[src/rtl/hwpe_dec_pkg.sv]
// Shared definitions for the HWPE custom-instruction decoder: funct7 opcodes,
// start-sequencer state encoding and fmap-start delay constants.
package hwpe_dec_pkg;

  // funct7 opcodes of the custom instruction set
  localparam logic [6:0] F7_WR_FMAP = 7'h01;  // write fmap address register
  localparam logic [6:0] F7_WR_CFG  = 7'h02;  // write config register
  localparam logic [6:0] F7_ACC_WR  = 7'h03;  // accumulator write
  localparam logic [6:0] F7_ACC_RD  = 7'h04;  // accumulator read
  localparam logic [6:0] F7_RELU    = 7'h05;  // ReLU read-out
  localparam logic [6:0] F7_MAC     = 7'h06;  // start matrix MAC
  localparam logic [6:0] F7_RESET   = 7'h07;  // block soft reset

  // Cycles between kernel_st and fmap_st for each kernel/layer mode
  localparam int DLY_K333    = 0;
  localparam int DLY_LAYER   = 2;
  localparam int DLY_DEFAULT = 3;

  typedef enum logic [1:0] {
    ST_IDLE  = 2'd0,
    ST_ARM   = 2'd1,
    ST_DELAY = 2'd2,
    ST_RUN   = 2'd3
  } seq_state_e;

endpackage

[src/rtl/hwpe_start_seq.sv]
// Start sequencer: after an accepted MatrixMac it waits one ARM cycle for the
// config writes to settle, pulses kernel_st, then pulses fmap_st after a
// mode-dependent delay and stays in RUN until matrix_done.
module hwpe_start_seq
  import hwpe_dec_pkg::*;
#(
  parameter int DLY_W = 3
) (
  input  logic       clk,
  input  logic       clr,
  input  logic       start,
  input  logic       kernel_333,
  input  logic       layer_type,
  input  logic       matrix_done,
  output seq_state_e state,
  output logic       busy,
  output logic       kernel_st,
  output logic       fmap_st,
  output logic       run_done
);

  seq_state_e       state_q, state_d;
  logic [DLY_W-1:0] cnt_q, cnt_d;
  logic [DLY_W-1:0] dly;
  logic             kernel_st_q, kernel_st_d;
  logic             fmap_st_q, fmap_st_d;

  // Delay chosen from the mode bits as they stand during the ARM cycle
  always_comb begin
    if (kernel_333)      dly = DLY_W'(DLY_K333);
    else if (layer_type) dly = DLY_W'(DLY_LAYER);
    else                 dly = DLY_W'(DLY_DEFAULT);
  end

  // Next state, delay counter and registered start pulses; clr overrides all
  always_comb begin
    state_d     = state_q;
    cnt_d       = cnt_q;
    kernel_st_d = 1'b0;
    fmap_st_d   = 1'b0;
    run_done    = 1'b0;
    case (state_q)
      ST_IDLE: if (start) state_d = ST_ARM;
      ST_ARM: begin
        kernel_st_d = 1'b1;
        if (dly == '0) begin
          fmap_st_d = 1'b1;
          state_d   = ST_RUN;
        end else begin
          cnt_d   = dly - DLY_W'(1);
          state_d = ST_DELAY;
        end
      end
      ST_DELAY: begin
        if (cnt_q == '0) begin
          fmap_st_d = 1'b1;
          state_d   = ST_RUN;
        end else begin
          cnt_d = cnt_q - DLY_W'(1);
        end
      end
      ST_RUN: begin
        if (matrix_done) begin
          state_d  = ST_IDLE;
          run_done = 1'b1;
        end
      end
      default: state_d = ST_IDLE;
    endcase
    if (clr) begin
      state_d     = ST_IDLE;
      cnt_d       = '0;
      kernel_st_d = 1'b0;
      fmap_st_d   = 1'b0;
      run_done    = 1'b0;
    end
  end

  // State, counter and pulse registers
  always_ff @(posedge clk) begin
    state_q     <= state_d;
    cnt_q       <= cnt_d;
    kernel_st_q <= kernel_st_d;
    fmap_st_q   <= fmap_st_d;
  end

  assign state     = state_q;
  assign busy      = (state_q != ST_IDLE);
  assign kernel_st = kernel_st_q;
  assign fmap_st   = fmap_st_q;

endmodule

[src/rtl/hwpe_instr_dec.sv]
// HWPE custom-instruction decoder. Register-write/read decodes are plain
// funct7 compares; MatrixMac drives the start sequencer; chained accumulator
// / ReLU reads raise conv_st. Optional sticky error flag under the macro
// HWPE_DEC_ERR_EN (undefined: err is tied low).
// Handshake: a request is accepted on a rising edge where eai_req_valid and
// eai_req_ready are both high; every side effect keys off that accept only.
module hwpe_instr_dec
  import hwpe_dec_pkg::*;
#(
  parameter  int NUM_PE  = 16,
  parameter  int NUM_ACC = 8,
  parameter  int DLY_W   = 3,
  localparam int PE_W    = $clog2(NUM_PE),
  localparam int ACC_W   = $clog2(NUM_ACC)
) (
  input  logic             clk,
  input  logic             rst,
  input  logic [31:0]      instr,
  input  logic [31:0]      rs1_data,
  input  logic             eai_req_valid,
  input  logic             eai_req_ready,
  input  logic             kernel_333,
  input  logic             layer_type,
  input  logic             matrix_done,
  output logic             wr_fmap_addr,
  output logic             wr_cfg,
  output logic             acc_wen,
  output logic [PE_W-1:0]  acc_w_pe_id,
  output logic [ACC_W-1:0] acc_w_acc_id,
  output logic [31:0]      acc_w_wd,
  output logic             acc_ren,
  output logic [PE_W-1:0]  acc_r_pe_id,
  output logic [ACC_W-1:0] acc_r_acc_id,
  output logic             relu_ren,
  output logic [ACC_W-1:0] relu_acc_id,
  output logic             soft_rst,
  output logic             kernel_st,
  output logic             fmap_st,
  output logic             conv_st,
  output logic             busy,
  output logic             done_imm,
  output logic             err
);

  logic [6:0] funct7;
  logic       unused_instr;
  logic       accept, mac_acc, rst_acc, chain_req, clr, start;
  logic       in_run, in_idle, run_done;
  seq_state_e seq_state;
  logic       soft_rst_q, soft_rst_d;
  logic       done_q, done_d;
  logic       conv_st_q, conv_st_d;

  assign funct7       = instr[31:25];
  assign unused_instr = ^instr;

  assign wr_fmap_addr = (funct7 == F7_WR_FMAP);
  assign wr_cfg       = (funct7 == F7_WR_CFG);
  assign acc_wen      = (funct7 == F7_ACC_WR);
  assign acc_ren      = (funct7 == F7_ACC_RD);
  assign relu_ren     = (funct7 == F7_RELU);
  assign done_imm     = !((funct7 == F7_MAC) || (funct7 == F7_RELU));

  assign acc_w_pe_id  = instr[20 +: PE_W];
  assign acc_w_acc_id = instr[7 +: ACC_W];
  assign acc_w_wd     = rs1_data;
  assign acc_r_acc_id = instr[15 +: ACC_W];
  assign acc_r_pe_id  = instr[20 +: PE_W];
  assign relu_acc_id  = instr[20 +: ACC_W];

  assign accept    = eai_req_valid & eai_req_ready;
  assign mac_acc   = accept & (funct7 == F7_MAC);
  assign rst_acc   = accept & (funct7 == F7_RESET);
  // rs1[4] / rs2[4] request chaining the read into a convolution start
  assign chain_req = accept & ((acc_ren & instr[19]) | (relu_ren & instr[24]));
  // An accepted Reset clears the block on the same edge that raises soft_rst
  assign clr       = rst | soft_rst_q | rst_acc;
  assign start     = mac_acc & ~busy;
  assign in_run    = (seq_state == ST_RUN);
  assign in_idle   = (seq_state == ST_IDLE);

  hwpe_start_seq #(
    .DLY_W(DLY_W)
  ) u_start_seq (
    .clk         (clk),
    .clr         (clr),
    .start       (start),
    .kernel_333  (kernel_333),
    .layer_type  (layer_type),
    .matrix_done (matrix_done),
    .state       (seq_state),
    .busy        (busy),
    .kernel_st   (kernel_st),
    .fmap_st     (fmap_st),
    .run_done    (run_done)
  );

  // Soft-reset request, done flag (a RUN has completed) and conv_st pulse
  always_comb begin
    soft_rst_d = rst ? 1'b0 : rst_acc;
    done_d     = done_q;
    conv_st_d  = 1'b0;
    if (clr) begin
      done_d = 1'b0;
    end else begin
      if (run_done) done_d = 1'b1;
      conv_st_d = chain_req & (in_run | (in_idle & done_q));
    end
  end

  // Control registers
  always_ff @(posedge clk) begin
    soft_rst_q <= soft_rst_d;
    done_q     <= done_d;
    conv_st_q  <= conv_st_d;
  end

  assign soft_rst = soft_rst_q;
  assign conv_st  = conv_st_q;

`ifdef HWPE_DEC_ERR_EN
  logic err_q, err_d;

  // Sticky error: MatrixMac while busy, or a chain with nothing to chain onto
  always_comb begin
    err_d = err_q;
    if (clr) err_d = 1'b0;
    else if ((mac_acc & busy) | (chain_req & ~done_q & ~in_run)) err_d = 1'b1;
  end

  // Error register
  always_ff @(posedge clk) begin
    err_q <= err_d;
  end

  assign err = err_q;
`else
  assign err = 1'b0;
`endif

endmodule

[config.mk]
export PLATFORM = asap7
export DESIGN_NAME = hwpe_instr_dec
export DESIGN_NICKNAME = d
export VERILOG_FILES = /design/src/rtl/hwpe_dec_pkg.sv /design/src/rtl/hwpe_start_seq.sv /design/src/rtl/hwpe_instr_dec.sv
export SDC_FILE = /design/constraint.sdc
export NUM_CORES = 1
export LEC_CHECK = 0
export ABC_AREA = 1
export BUFFER_PORTS_ARGS = -buffer_cell BUFx4_ASAP7_75t_R
export CORE_AREA = 2 2 8.4 8.6
export CORNER = BC
export CTS_BUF_LIST = BUFx2_ASAP7_75t_R
export DETAILED_ROUTE_END_ITERATION = 16
export DIE_AREA = 0 0 10.4 10.6
export PLACE_DENSITY = 0.84
export SLEW_MARGIN = 20
export SYNTH_ARGS = -nofsm -noshare
export SYNTH_HDL_FRONTEND = slang
export SYNTH_HIERARCHICAL = 1
export SYNTH_MINIMUM_KEEP_SIZE = 0
export SYNTH_SLANG_ARGS = --single-unit
[constraint.sdc]
# times in ps, capacitances in fF
create_clock -name clk -period 390 [get_ports clk]
set_input_delay 19.5 -clock clk [delete_from_list [all_inputs] [get_ports clk]]
set_output_delay 19.5 -clock clk [all_outputs]
set_load 1 [all_outputs]
# Yosys cells after proc, flatten, opt, wreduce, memory -nomap -nowiden
# Cells that the tools add are included.
# totals
register_bits,10
output_inout_bits,61
elab_cells,64
# classes
addsub,2
eq_ne,15
mux,17
n_bitwise,14
reduce_logical,9
# ops
op,count
7-bit by 3-bit == test with 1-bit output (second input constant),4
7-bit by 2-bit == test with 1-bit output (second input constant),2
1-bit AND,9
3-bit two-way mux,3
1-bit two-way mux,8
2-bit != test (second input constant),4
2-bit case mux with 4 select lines,1
7-bit by 1-bit == test with 1-bit output (second input constant),1
3-bit logical NOT,2
2-bit two-way mux,3
3-bit case mux with 2 select lines,1
3-bit AND reduction,2
3-bit by 1-bit subtractor with 3-bit output (second input constant),2
2-bit == test (second input constant),2
1-bit bitwise OR,4
2-bit nonzero test,2
2-bit by 1-bit == test with 1-bit output (second input constant),1
2-bit logical NOT,1
2-bit by 1-bit != test with 1-bit output (second input constant),1
1-bit case mux with 2 select lines,1
1-bit logical NOT,1
1-bit logical OR,1
1-bit inverter,1

# Depth between registers and ports, before layout
# Gate-level depths: netlist of run 1.
# depth
ltp_word,5
mapped_depth,9

# Hierarchy
# Netlist of run 1, hierarchy kept.
# by_module_without_submodules
module,n_inst,cells_each,area_per_inst_um2,seq_area_each_um2
hwpe_instr_dec,1,98,8.617,0.875
hwpe_start_seq,1,61,7.771,2.041

# Least setup slack after synthesis of run 1
# OpenSTA, ideal clock, no wires.
# synth_timing
kind,register -> register
startpoint,register u_start_seq.state_q[1] (netlist: u_start_seq/state[1])
endpoint,register u_start_seq.cnt_q[0]
setup_time_ps,15.4
t_arrival_ps,136.1
required_ps,374.6
setup_slack_ps,238.5
path_stages_with_launch,8
n_path_buf,1
period_less_slack_ps,151.5
path_cell_list,DFFHQNx1 BUFx12f INVx8 NAND2x2 OAI21x1 NOR2x2 AND2x4 NOR2x2
# synth_via
elab_chain_len,3
elab_cells_between_ends,7
classes_between,eq/ne: 4; mux: 1; reduce/logical: 2
# synth_lines
element,line_no,rtl
start: declaration,hwpe_start_seq.sv:22,"seq_state_e state_q, state_d;"
start signal: assignment,hwpe_start_seq.sv:81,state_q <= state_d;
2-bit == test / 2-bit by 1-bit == test with 1-bit output (equally long branches),hwpe_start_seq.sv:42,case (state_q)
2-bit != test (no line) / 2-bit nonzero test (equally long branches),n/a,
3-bit AND reduction (no line),n/a,
end signal: assignment,hwpe_start_seq.sv:82,cnt_q <= cnt_d;
end: declaration,hwpe_start_seq.sv:23,"logic [DLY_W-1:0] cnt_q, cnt_d;"
# Parallel ways exist; a longest one is shown, timed or not.
# A chain may end at the register's enable or synchronous reset.

# Worst setup path after layout of run 1
# layout_timing
startpoint,register u_start_seq.state_q[1] (netlist: u_start_seq/state[1])
endpoint,output busy
# layout_via
elab_chain_len,1
# layout_lines
element,line_no,rtl
2-bit nonzero test,hwpe_start_seq.sv:88,assign busy = (state_q != ST_IDLE);
end: declaration,hwpe_instr_dec.sv:40,"output logic busy,"
# No other way between the ends.

==> summary.md, run 1 <==
| Metric | Value |
|---|---|
| Iteration-0 DRC count of the detailed router | `6` |
| Setup TNS | `0 ps` |
| CP peak stage delay | `71 ps` |
| RSZ-0062 raised after global routing | `false` |
| Worst path arrival time | `163 ps` |
| Max Buffers Root-to-Sink | `2` |
| Largest net degree at the start of global routing | `9` |
| Seq cells post-synth | `10` |
| Post-DP HPWL | `228 um` |
| Max cap viols | `0` |
| Clock transition at path regs | `13 ps` |
| Status | `completed` |
| Net Count, Synth | `230` |
| Post-synthesis sequential area ratio | `17.8%` |
| Crit Path Class | `flop to output port` |
| Global-route M2 utilization | `4.57%` |
| Most frequent cells in the layout | `BUFx4, INVx1, NAND2x1` |
| Die area | `110 sq um` |
| Non-filler cells, final | `182` |
| H-tree lvl count | `1` |
| GR Util All Layers | `2.85%` |
| Core Util, Final | `42.2%` |
| M3 Usage GRT | `4.71%` |
| Final period utilization | `46.8%` |
| Antenna cells | `0` |
| Clock Latency Late Sink | `29 ps` |
| Num ports | `132` |
| Hold WC Path Type | `input pin to flop` |
| Most common cell after layout, fill and taps aside | `BUFx4` |
| Share of cells above drive strength 1 | `36.8%` |
| CP Cell Sequence | `NAND2x1, BUFx4` |
| CP endpoint kind | `output port` |
| Leakage power | `10.2 nW` |
| Routed vias | `973` |
| CTS tree | `done` |
| Critical Path Source Type | `flop` |
| Initial Util | `41.8%` |
| Max Clock Skew | `1.36 ps` |
| Row cnt | `23` |
| Die Y-Extent | `10.6 um` |
| Final setup fails | `0` |
| Worst-path maximum fanout | `7` |
| Layout net count | `209` |
| CP max-delay cell | `DFFHQNx1` |
| Req. time, crit path | `371 ps` |
| Vias in the first global route | `897` |
| Ys Warns | `33` |
| Unique masters post-synth | `24` |
| Crit path time final | `182 ps` |
| TritonCTS Sinks | `10` |
| Residual DRC | `0` |
| Drt first pass iters | `2` |
| Post-cts sizing count | `0` |
| Synthesized area | `16.4 sq um` |
| Syn Area/Cell | `0.103 sq um` |
| M4 usage | `1.76%` |
| Max-slew headroom | `72.5%` |
| Core area | `39.2 sq um` |
| Worst-Margin Slew | `88.1 ps` |
| Slew Limit Fails | `0` |
| # hold bufs at CTS | `0` |
| Placed cell count | `179` |
| PD cells | `5920 nW/um^2` |
| Port-buffer cells | `26` |
| Global routing's busiest layer | `M3` |
| Routed WL | `255 um` |
| Root Driver | `BUFx2` |
| Layout area overhead | `0.978%` |
| Post-CTS setup buffer count | `0` |
| Grt total ovfl | `0` |
| Synthesized netlist cell count | `159` |
| Worst R2R Path Depth | `6` |
| CTS Buf Count | `3` |
| Fmax achieved | `5.48 GHz` |
| Global placement routability congestion | `0.500` |
| Worst Hold Depth | `3` |
| Global-route wire length before repair | `399 um` |
| Fin. Hold Viols | `0` |
| Largest vdd supply drop | `1.56 mV` |
| Wire per inst | `1.40 um` |
| Via density | `5.35` |
| Die Wd | `10.4 um` |
| Post-route ant nets | `0` |
## cell type report
class | instances | area (sq um)
Timing Repair Buffer | 26 | 2.65
Sequential cell | 10 | 2.92
Inverter | 22 | 1.17
Multi-Input combinational cell | 74 | 8.21
Clock buffer | 3 | 0.219
Fill cell | 200 | 22.7
Tie cell | 1 | 0.0437
Tap cell | 46 | 1.34
## logic make-up (layout without fill, tap and decap cells)
kind of cell | count (synthesis) | after routing | synth area share [%]
other | 1 | 1 | 0.267
buffers and inverters | 74 | 51 | 31.9
and+or+nand+nor | 57 | 57 | 38.0
AOI/OAI and AO/OA | 17 | 17 | 12.1
DFF | 10 | 10 | 17.8
## stage by stage
step	cell area, sq um	worst slack (ps)	hold slack [ps]	power (mW)
after floorplan	16.4	238	25.5	0.0803
after global placement	16.3	208	39.0	0.0764
after detailed placement	16.3	208	39.0	0.0766
after CTS	16.5	207	10.6	0.0989
after global routing	16.5	202	11.1	0.101
final	16.5	208	11.3	0.0979
## cells in the mapped netlist
| master | n | share of area [%] |
|---|---|---|
| AOI211x1 | 1 | 1.1 |
| NOR3x1 | 3 | 2.9 |
| INVx1 | 18 | 4.8 |
| NAND2x1 | 16 | 8.5 |
| AOI21x1 | 4 | 2.8 |
| INVx2 | 2 | 0.71 |
| AND2x2 | 4 | 2.1 |
| NOR2x1 | 12 | 6.4 |
| AND4x1 | 1 | 0.62 |
| NAND3x1 | 5 | 4.9 |
| INVx6 | 1 | 0.71 |
| OA21x2 | 2 | 1.2 |
| AO21x1 | 1 | 0.53 |
| TIELOx1 | 1 | 0.27 |
| DFFHQNx1 | 10 | 18 |
| AND2x4 | 1 | 0.89 |
| BUFx2 | 50 | 22 |
| BUFx12f | 1 | 1.6 |
| OAI21x1 | 9 | 6.4 |
| NAND2x2 | 2 | 1.8 |
| NOR2x2 | 8 | 7.1 |
| INVx8 | 1 | 0.89 |
| AND3x1 | 5 | 2.7 |
| BUFx6f | 1 | 0.89 |
## power breakdown
| part | internal (mW) | leakage [nW] | switching [mW] |
|---|---|---|---|
| Combinational | 0.0132 | 8.44 | 0.0178 |
| Clock | 0.0104 | 0.130 | 0.0125 |
| Sequential | 0.0413 | 1.65 | 0.00276 |
| Total | 0.0648 | 10.2 | 0.0331 |
## sequential cells by signal (all words and copies together), names as in the netlist
signal                 count
conv_st                    1
done_q                     1
soft_rst                   1
u_start_seq/cnt_q          3
u_start_seq/fmap_st        1
u_start_seq/kernel_st      1
u_start_seq/state          2
## worst max-delay path, delay by kind of cell (launching register included)
kind	cells	cell delay, ps
DFF	1	71
and+or+nand+nor	1	35
buffers and inverters	1	26
## path summary, 6_finish.rpt
| check | slack [ps] | startpoint | to |
|---|---|---|---|
| max | 208 | u_start_seq/state[1]$_SDFFE_PP0P_ | busy |
| min | 11 | rst | soft_rst$_SDFF_PP0_ |
| max reg2reg | 212 | u_start_seq/state[1]$_SDFFE_PP0P_ | u_start_seq/cnt_q[0]$_SDFFE_PP0P_ |
| min reg2reg | 49 | done_q$_SDFFE_PP0P_ | done_q$_SDFFE_PP0P_ |
## layer usage
| metal | vias to the layer above | routed length, um |
|---|---|---|
| M7 | - | 0 |
| M6 | 0 | 1 |
| M5 | 16 | 40 |
| M4 | 85 | 33 |
| M3 | 49 | 100 |
| M2 | 435 | 78 |
| M1 | 388 | - |
Note: power is estimated with default switching activity, not from simulation.
==> inputs of run 2 (changes only) <==
- CORE_AREA: 2 2 8.4 8.6 -> 2 2 9 9.2
- DIE_AREA: 0 0 10.4 10.6 -> 0 0 11 11.2
- PLACE_DENSITY: 0.84 -> 0.75
- clock period: 390 -> 161 ps (I/O delays scaled with it)
==> summary.md, run 2 (synthesis gave the netlist of run 1 again) <==
| Metric | Value |
|---|---|
| Worst path arrival time | `166 ps (was 163 ps)` |
| CP max-delay cell | `DFFHQNx1 (unchanged)` |
| Critical Path Source Type | `flop (unchanged)` |
| Reg2Reg Launch Point | `u_start_seq/state[1]$_SDFFE_PP0P_ (unchanged)` |
| Post-DP HPWL | `232 um (was 228 um)` |
| RSZ-0062 raised after global routing | `false (unchanged)` |
| Wl on M2 | `93 um (was 78 um)` |
| Die Wd | `11 um (was 10.4 um)` |
| Crit path time final | `145 ps` |
| Fill cell count | `207 (was 200)` |
| Post-CTS setup buffer count | `0 (unchanged)` |
| Max-slew headroom | `90.1% (was 72.5%)` |
| Max Buffers Root-to-Sink | `2 (unchanged)` |
| Residual DRC | `0 (unchanged)` |
| Wire per inst | `1.33 um (was 1.40 um)` |
| PD cells | `14000 nW/um^2 (was 5920 nW/um^2)` |
| Iteration-0 DRC count of the detailed router | `20 (was 6)` |
| Max Clock Skew | `1.43 ps (was 1.36 ps)` |
| Via density | `5.03 (was 5.35)` |
| Largest net degree at the start of global routing | `9 (unchanged)` |
| Vias in the first global route | `919 (was 897)` |
| CTS Buf Count | `3 (unchanged)` |
| Crit Path Class | `flop to flop (was flop to output port)` |
| Most frequent cells in the layout | `BUFx4, INVx1, NAND2x1 (unchanged)` |
| Layout net count | `216 (was 209)` |
| Critical path endpoint | `u_start_seq/cnt_q[0]$_SDFFE_PP0P_ (was busy)` |
| CP endpoint kind | `flop (was output port)` |
| Worst R2R End | `u_start_seq/cnt_q[0]$_SDFFE_PP0P_ (unchanged)` |
| Worst R2R Path Depth | `7 (was 6)` |
| CP peak stage delay | `38 ps (was 71 ps)` |
| Routed vias | `980 (was 973)` |
| Worst-Margin Slew | `31.7 ps (was 88.1 ps)` |
| Final period utilization | `90.1%` |
| TritonCTS Sinks | `10 (unchanged)` |
| Core Util, Final | `35.9% (was 42.2%)` |
| Req. time, crit path | `182 ps (was 371 ps)` |
| Root Driver | `BUFx2 (unchanged)` |
| Fin. Hold Viols | `0 (unchanged)` |
| Global-route wire length before repair | `409 um (was 399 um)` |
| Reg-to-reg slack, setup | `16 ps (was 212 ps)` |
| Final setup fails | `0 (unchanged)` |
| Worst Setup SP | `u_start_seq/state[1]$_SDFFE_PP0P_ (unchanged)` |
| Share of cells above drive strength 1 | `39.9% (was 36.8%)` |
| Max FFs per register | `3 (unchanged)` |
| Max cap viols | `0 (unchanged)` |
| Antenna cells | `0 (unchanged)` |
| Slew Limit Fails | `0 (unchanged)` |
| Global-route M2 utilization | `4.61% (was 4.57%)` |
| M4 wire len | `50 um (was 33 um)` |
| Top reg by flops | `u_start_seq/cnt_q (unchanged)` |
| Die area | `123 sq um (was 110 sq um)` |
| Routed WL | `259 um (was 255 um)` |
| Num ports | `132 (unchanged)` |
| Leakage power | `11.2 nW (was 10.2 nW)` |
| Die Y-Extent | `11.2 um (was 10.6 um)` |
| M3 Usage GRT | `3.69% (was 4.71%)` |
| Global placement routability congestion | `0.507 (was 0.500)` |
| Layout area overhead | `6.41% (was 0.978%)` |
| Most common cell after layout, fill and taps aside | `BUFx4 (unchanged)` |
| Largest vdd supply drop | `2.25 mV (was 1.56 mV)` |
| Post-cts sizing count | `0 (unchanged)` |
| H-tree lvl count | `1 (unchanged)` |
| Clock Latency Late Sink | `28 ps (was 29 ps)` |
| Worst-path maximum fanout | `7 (unchanged)` |
| Setup TNS | `0 ps (unchanged)` |
| Row cnt | `26 (was 23)` |
| Core area | `48.5 sq um (was 39.2 sq um)` |
| Status | `completed (unchanged)` |
| Fmax achieved | `6.89 GHz` |
| Initial Util | `33.8% (was 41.8%)` |
| Drt first pass iters | `2 (unchanged)` |
| Grt total ovfl | `0 (unchanged)` |
| Global routing's busiest layer | `M2 (was M3)` |
| Port-buffer cells | `26 (unchanged)` |
| GR Util All Layers | `2.64% (was 2.85%)` |
| CP dominant cell by count | `NOR2x2` |
| WL M3 | `88 um (was 100 um)` |
| Clock transition at path regs | `13 ps (about the same)` |
| Hold WC Path Type | `input pin to flop (unchanged)` |
| Post-route ant nets | `0 (unchanged)` |
| CP Cell Sequence | `BUFx6f, INVx8, NOR2x1, NOR2x2, NOR2x2, AND2x4, NOR2x2 (was NAND2x1, BUFx4)` |
| CTS tree | `done (unchanged)` |
| M4 usage | `2.65% (was 1.76%)` |
==> run 2: cell count changes in the layout (fill, tap and decap cells not counted) <==
cell and delta:
BUFx3 +4, BUFx2 +1, BUFx6f +2
==> run 2: stage by stage <==
step / total power [mW] / instances / setup slack, ps / cell area (sq um) / hold slack [ps]
global placement: 0.192 / 191 / 8.08 / 17.1 / 16.1
CTS: 0.246 / 195 / 15.8 / 17.4 / 2.95
finish: 0.243 / 195 / 15.9 / 17.4 / 4.17
floorplan: 0.194 / 159 / 9.47 / 16.4 / 14.0
global route: 0.253 / 195 / 9.85 / 17.4 / 2.23
detailed placement: 0.192 / 191 / 7.55 / 17.1 / 16.1
==> run 2: timing repair <==
item                                   4_1_cts  5_1_grt
setup endpoints to repair                    0        0
hold buffers                                 1        0
endpoints found under the hold margin        1        0
==> run 2: per-layer routing <==
metal	part of all wire, %	vias to the layer above
M6	0.77	0
M2	36	432
M4	19	73
M3	34	51
M7	0	-
M1	-	402
M5	9.3	22
==> run 2: worst min path at each step <==
stage,startpoint,to,slack [ps],cells after the start
finish,matrix_done,u_start_seq/state[1]$_SDFFE_PP0P_,4,3
global route,matrix_done,u_start_seq/state[1]$_SDFFE_PP0P_,2,3
CTS,matrix_done,u_start_seq/state[1]$_SDFFE_PP0P_,3,3
detailed placement,instr[15],acc_r_acc_id[0],16,0
global placement,instr[15],acc_r_acc_id[0],16,0
floorplan,rst,soft_rst$_SDFF_PP0_,14,2
==> run 2: cell type report <==
class / instances / area [sq um] / area share [%]
inverters: 22 / 1.17 / 6.69
tie cells: 1 / 0.0437 / 0.251
repair buffers: 33 / 3.37 / 19.3
well taps: 52 / 1.52 / 8.70
flip-flops and latches: 10 / 2.92 / 16.7
clock buffers: 3 / 0.219 / 1.25
multi-input cells: 74 / 8.21 / 47.1
==> run 2: power by group <==
| group | switching, mW | internal, mW |
|---|---|---|
| clock | 0.0293 | 0.0251 |
| sequential | 0.00240 | 0.100 |
| combinational | 0.0490 | 0.0375 |
| total | 0.0808 | 0.163 |
==> run 2: worst max-delay path: cells and delay by family, from the launching register on <==
| family | cells | cell delay [ps] |
|---|---|---|
| simple gates | 5 | 68 |
| flops | 1 | 38 |
| buf+inv | 2 | 29 |
==> inputs of run 3 (changes only) <==
--- a/config.mk
+++ b/config.mk
@@ -8,10 +8,12 @@
 export ABC_AREA = 1
 export BUFFER_PORTS_ARGS = -buffer_cell BUFx4_ASAP7_75t_R
-export CORE_AREA = 2 2 9 9.2
+export CELL_PAD_IN_SITES_DETAIL_PLACEMENT = 2
+export CELL_PAD_IN_SITES_GLOBAL_PLACEMENT = 2
+export CORE_AREA = 2 2 12 12.2
 export CORNER = BC
 export CTS_BUF_LIST = BUFx2_ASAP7_75t_R
 export DETAILED_ROUTE_END_ITERATION = 16
-export DIE_AREA = 0 0 11 11.2
-export PLACE_DENSITY = 0.75
+export DIE_AREA = 0 0 14 14.2
+export PLACE_DENSITY = 0.76
 export SLEW_MARGIN = 20
 export SYNTH_ARGS = -nofsm -noshare
==> constraint.sdc (replaced) <==
# times in ps, capacitances in fF
create_clock -name clk -period 161 [get_ports clk]
set_input_delay 0 -clock clk [delete_from_list [all_inputs] [get_ports clk]]
set_output_delay 0 -clock clk [all_outputs]
set_load 1 [all_outputs]
==> summary.md, run 3 (synthesis gave the netlist of run 1 again) <==
| Metric | Value |
|---|---|
| Status | `completed (unchanged)` |
| Final setup fails | `0 (unchanged)` |
| Antenna cells | `0 (unchanged)` |
| Routed vias | `1011 (was 980)` |
| Worst-path maximum fanout | `8 (was 7)` |
| CTS tree | `done (unchanged)` |
| Post-DP HPWL | `280 um (was 232 um)` |
| Post-route ant nets | `0 (unchanged)` |
| CP Cell Sequence | `BUFx6f, INVx6, NOR2x2, NOR2x2, NOR2x2, AND2x4, NOR2x2 (was BUFx6f, INVx8, NOR2x1, NOR2x2, NOR2x2, AND2x4, NOR2x2)` |
| Slew Limit Fails | `0 (unchanged)` |
| CP endpoint kind | `flop (unchanged)` |
| Crit Path Class | `flop to flop (unchanged)` |
| Root Driver | `BUFx2 (unchanged)` |
| Max FFs per register | `3 (unchanged)` |
| Layout area overhead | `10.8% (was 6.41%)` |
| CP peak stage delay | `38 ps (about the same)` |
| Port-buffer cells | `26 (unchanged)` |
| Crit path time final | `147 ps (was 145 ps)` |
| Setup TNS | `0 ps (unchanged)` |
| Worst Path Buf+Inv | `2 (unchanged)` |
| Largest vdd supply drop | `1.76 mV (was 2.25 mV)` |
| Die Y-Extent | `14.2 um (was 11.2 um)` |
| CP max-delay cell | `DFFHQNx1 (unchanged)` |
| PD cells | `13600 nW/um^2 (was 14000 nW/um^2)` |
| Most common cell after layout, fill and taps aside | `BUFx4 (unchanged)` |
| Max Buffers Root-to-Sink | `2 (unchanged)` |
| Global placement routability congestion | `0.539 (was 0.507)` |
| Max Clock Skew | `1.44 ps (was 1.43 ps)` |
| Leakage power | `11.3 nW (was 11.2 nW)` |
| Final Power | `0.248 mW (was 0.243 mW)` |
| Worst-Margin Slew | `33.1 ps (was 31.7 ps)` |
| Largest net degree at the start of global routing | `9 (unchanged)` |
| Non-filler cells, final | `218 (was 195)` |
| Post-cts sizing count | `0 (unchanged)` |
| Vias in the first global route | `1032 (was 919)` |
| Fin. Hold Viols | `0 (unchanged)` |
| Clock Latency Late Sink | `29 ps (was 28 ps)` |
| Clock transition at path regs | `14 ps (was 13 ps)` |
| Via density | `4.64 (was 5.03)` |
| Global-route wire length before repair | `483 um (was 409 um)` |
| Wire per inst | `1.43 um (was 1.33 um)` |
| Num ports | `132 (unchanged)` |
| CP dominant cell by count | `NOR2x2 (unchanged)` |
| Die Wd | `14 um (was 11 um)` |
| Iteration-0 DRC count of the detailed router | `13 (was 20)` |
| Row cnt | `37 (was 26)` |
| Max cap viols | `0 (unchanged)` |
| Critical Path Source Type | `flop (unchanged)` |
| Initial Util | `16.5% (was 33.8%)` |
| Share of cells above drive strength 1 | `40.3% (was 39.9%)` |
| Max-slew headroom | `89.6% (was 90.1%)` |
| Most frequent cells in the layout | `BUFx4, INVx1, NAND2x1 (unchanged)` |
| Placed cell count | `213 (was 191)` |
| CTS Buf Count | `3 (unchanged)` |
| Worst path arrival time | `169 ps (was 166 ps)` |
| Fmax achieved | `6.81 GHz (was 6.89 GHz)` |
| H-tree lvl count | `1 (unchanged)` |
| Layout net count | `217 (was 216)` |
| TritonCTS Sinks | `10 (unchanged)` |
| Final period utilization | `91.3% (was 90.1%)` |
| GR Util All Layers | `1.98% (was 2.64%)` |
| CP delay by family, top | `simple AND/OR/NAND/NOR gates (unchanged)` |
| Req. time, crit path | `183 ps (was 182 ps)` |
| Residual DRC | `0 (unchanged)` |
| Hold WC Path Type | `input pin to output port (was input pin to flop)` |
| RSZ-0062 raised after global routing | `false (unchanged)` |
| Die area | `199 sq um (was 123 sq um)` |
| Drt first pass iters | `2 (unchanged)` |
| Grt total ovfl | `0 (unchanged)` |
| Routed WL | `311 um (was 259 um)` |
| Top reg by flops | `u_start_seq/cnt_q (unchanged)` |
| Core area | `99.3 sq um (was 48.5 sq um)` |
## run 3: changes by cell type in the layout (fill, tap and decap cells not counted)
cell   delta
BUFx2     +1
## run 3: routing by layer
metal / global-route usage (%) / routed length (um)
M2: 3.29 / 107
M3: 3.35 / 119
M4: 1.31 / 43
M5: 1.88 / 40
M6: 0.185 / 1
M7: 0 / 0
## run 3: layout make-up
type	count	area, sq um
Clock buffer	3	0.219
Fill cell	484	81.1
Inverter	22	1.17
Multi-Input combinational cell	74	8.21
Sequential cell	10	2.92
Tap cell	74	2.16
Tie cell	1	0.0437
Timing Repair Buffer	34	3.44
## run 3: where the power goes
| part | switching [mW] | total [mW] | internal (mW) | leakage, nW |
|---|---|---|---|---|
| logic | 0.0499 | 0.0878 | 0.0379 | 9.51 |
| clock network | 0.0323 | 0.0574 | 0.0251 | 0.130 |
| registers | 0.00251 | 0.102 | 0.0999 | 1.65 |
| total | 0.0847 | 0.248 | 0.163 | 11.3 |
## run 3: worst paths after layout
kind                                                   startpoint                                 to  slack (ps)  cells past startpoint
worst max register to register  u_start_seq/state[0]$_SDFFE_PP0P_  u_start_seq/cnt_q[0]$_SDFFE_PP0P_          14                      7
worst min-delay path                                  rs1_data[4]                        acc_w_wd[4]        0.02                      0
worst max-delay path            u_start_seq/state[0]$_SDFFE_PP0P_  u_start_seq/cnt_q[0]$_SDFFE_PP0P_          14                      7
worst min register to register                done_q$_SDFFE_PP0P_                done_q$_SDFFE_PP0P_          49                      2
## run 3: worst register-to-register path, stage by stage, from the launching register on
cell and delay (ps):
DFFHQNx1 38, BUFx6f 19, INVx6 11, NOR2x2 16, NOR2x2 15, NOR2x2 15, AND2x4 18, NOR2x2 6
## run 3: timing repair
action | 4_1_cts | 5_1_grt
endpoints found under the hold margin | 3 | 0
setup buffers | 0 | 0
hold buffers | 2 | 0
## run 3: stage by stage
stage / util [%] / cell area (sq um) / hold WS, ps / setup WS, ps
after floorplan: - / 16.4 / 5.95 / 9.47
after global placement: 17.9 / 17.8 / 0.0207 / 11.7
after detailed placement: 17.9 / 17.8 / 0.0207 / 10.8
after CTS: 18.3 / 18.2 / 0.0207 / 14.2
after global routing: 18.3 / 18.2 / 0.0240 / 9.46
final: 18.3 / 18.2 / 0.0207 / 14.1
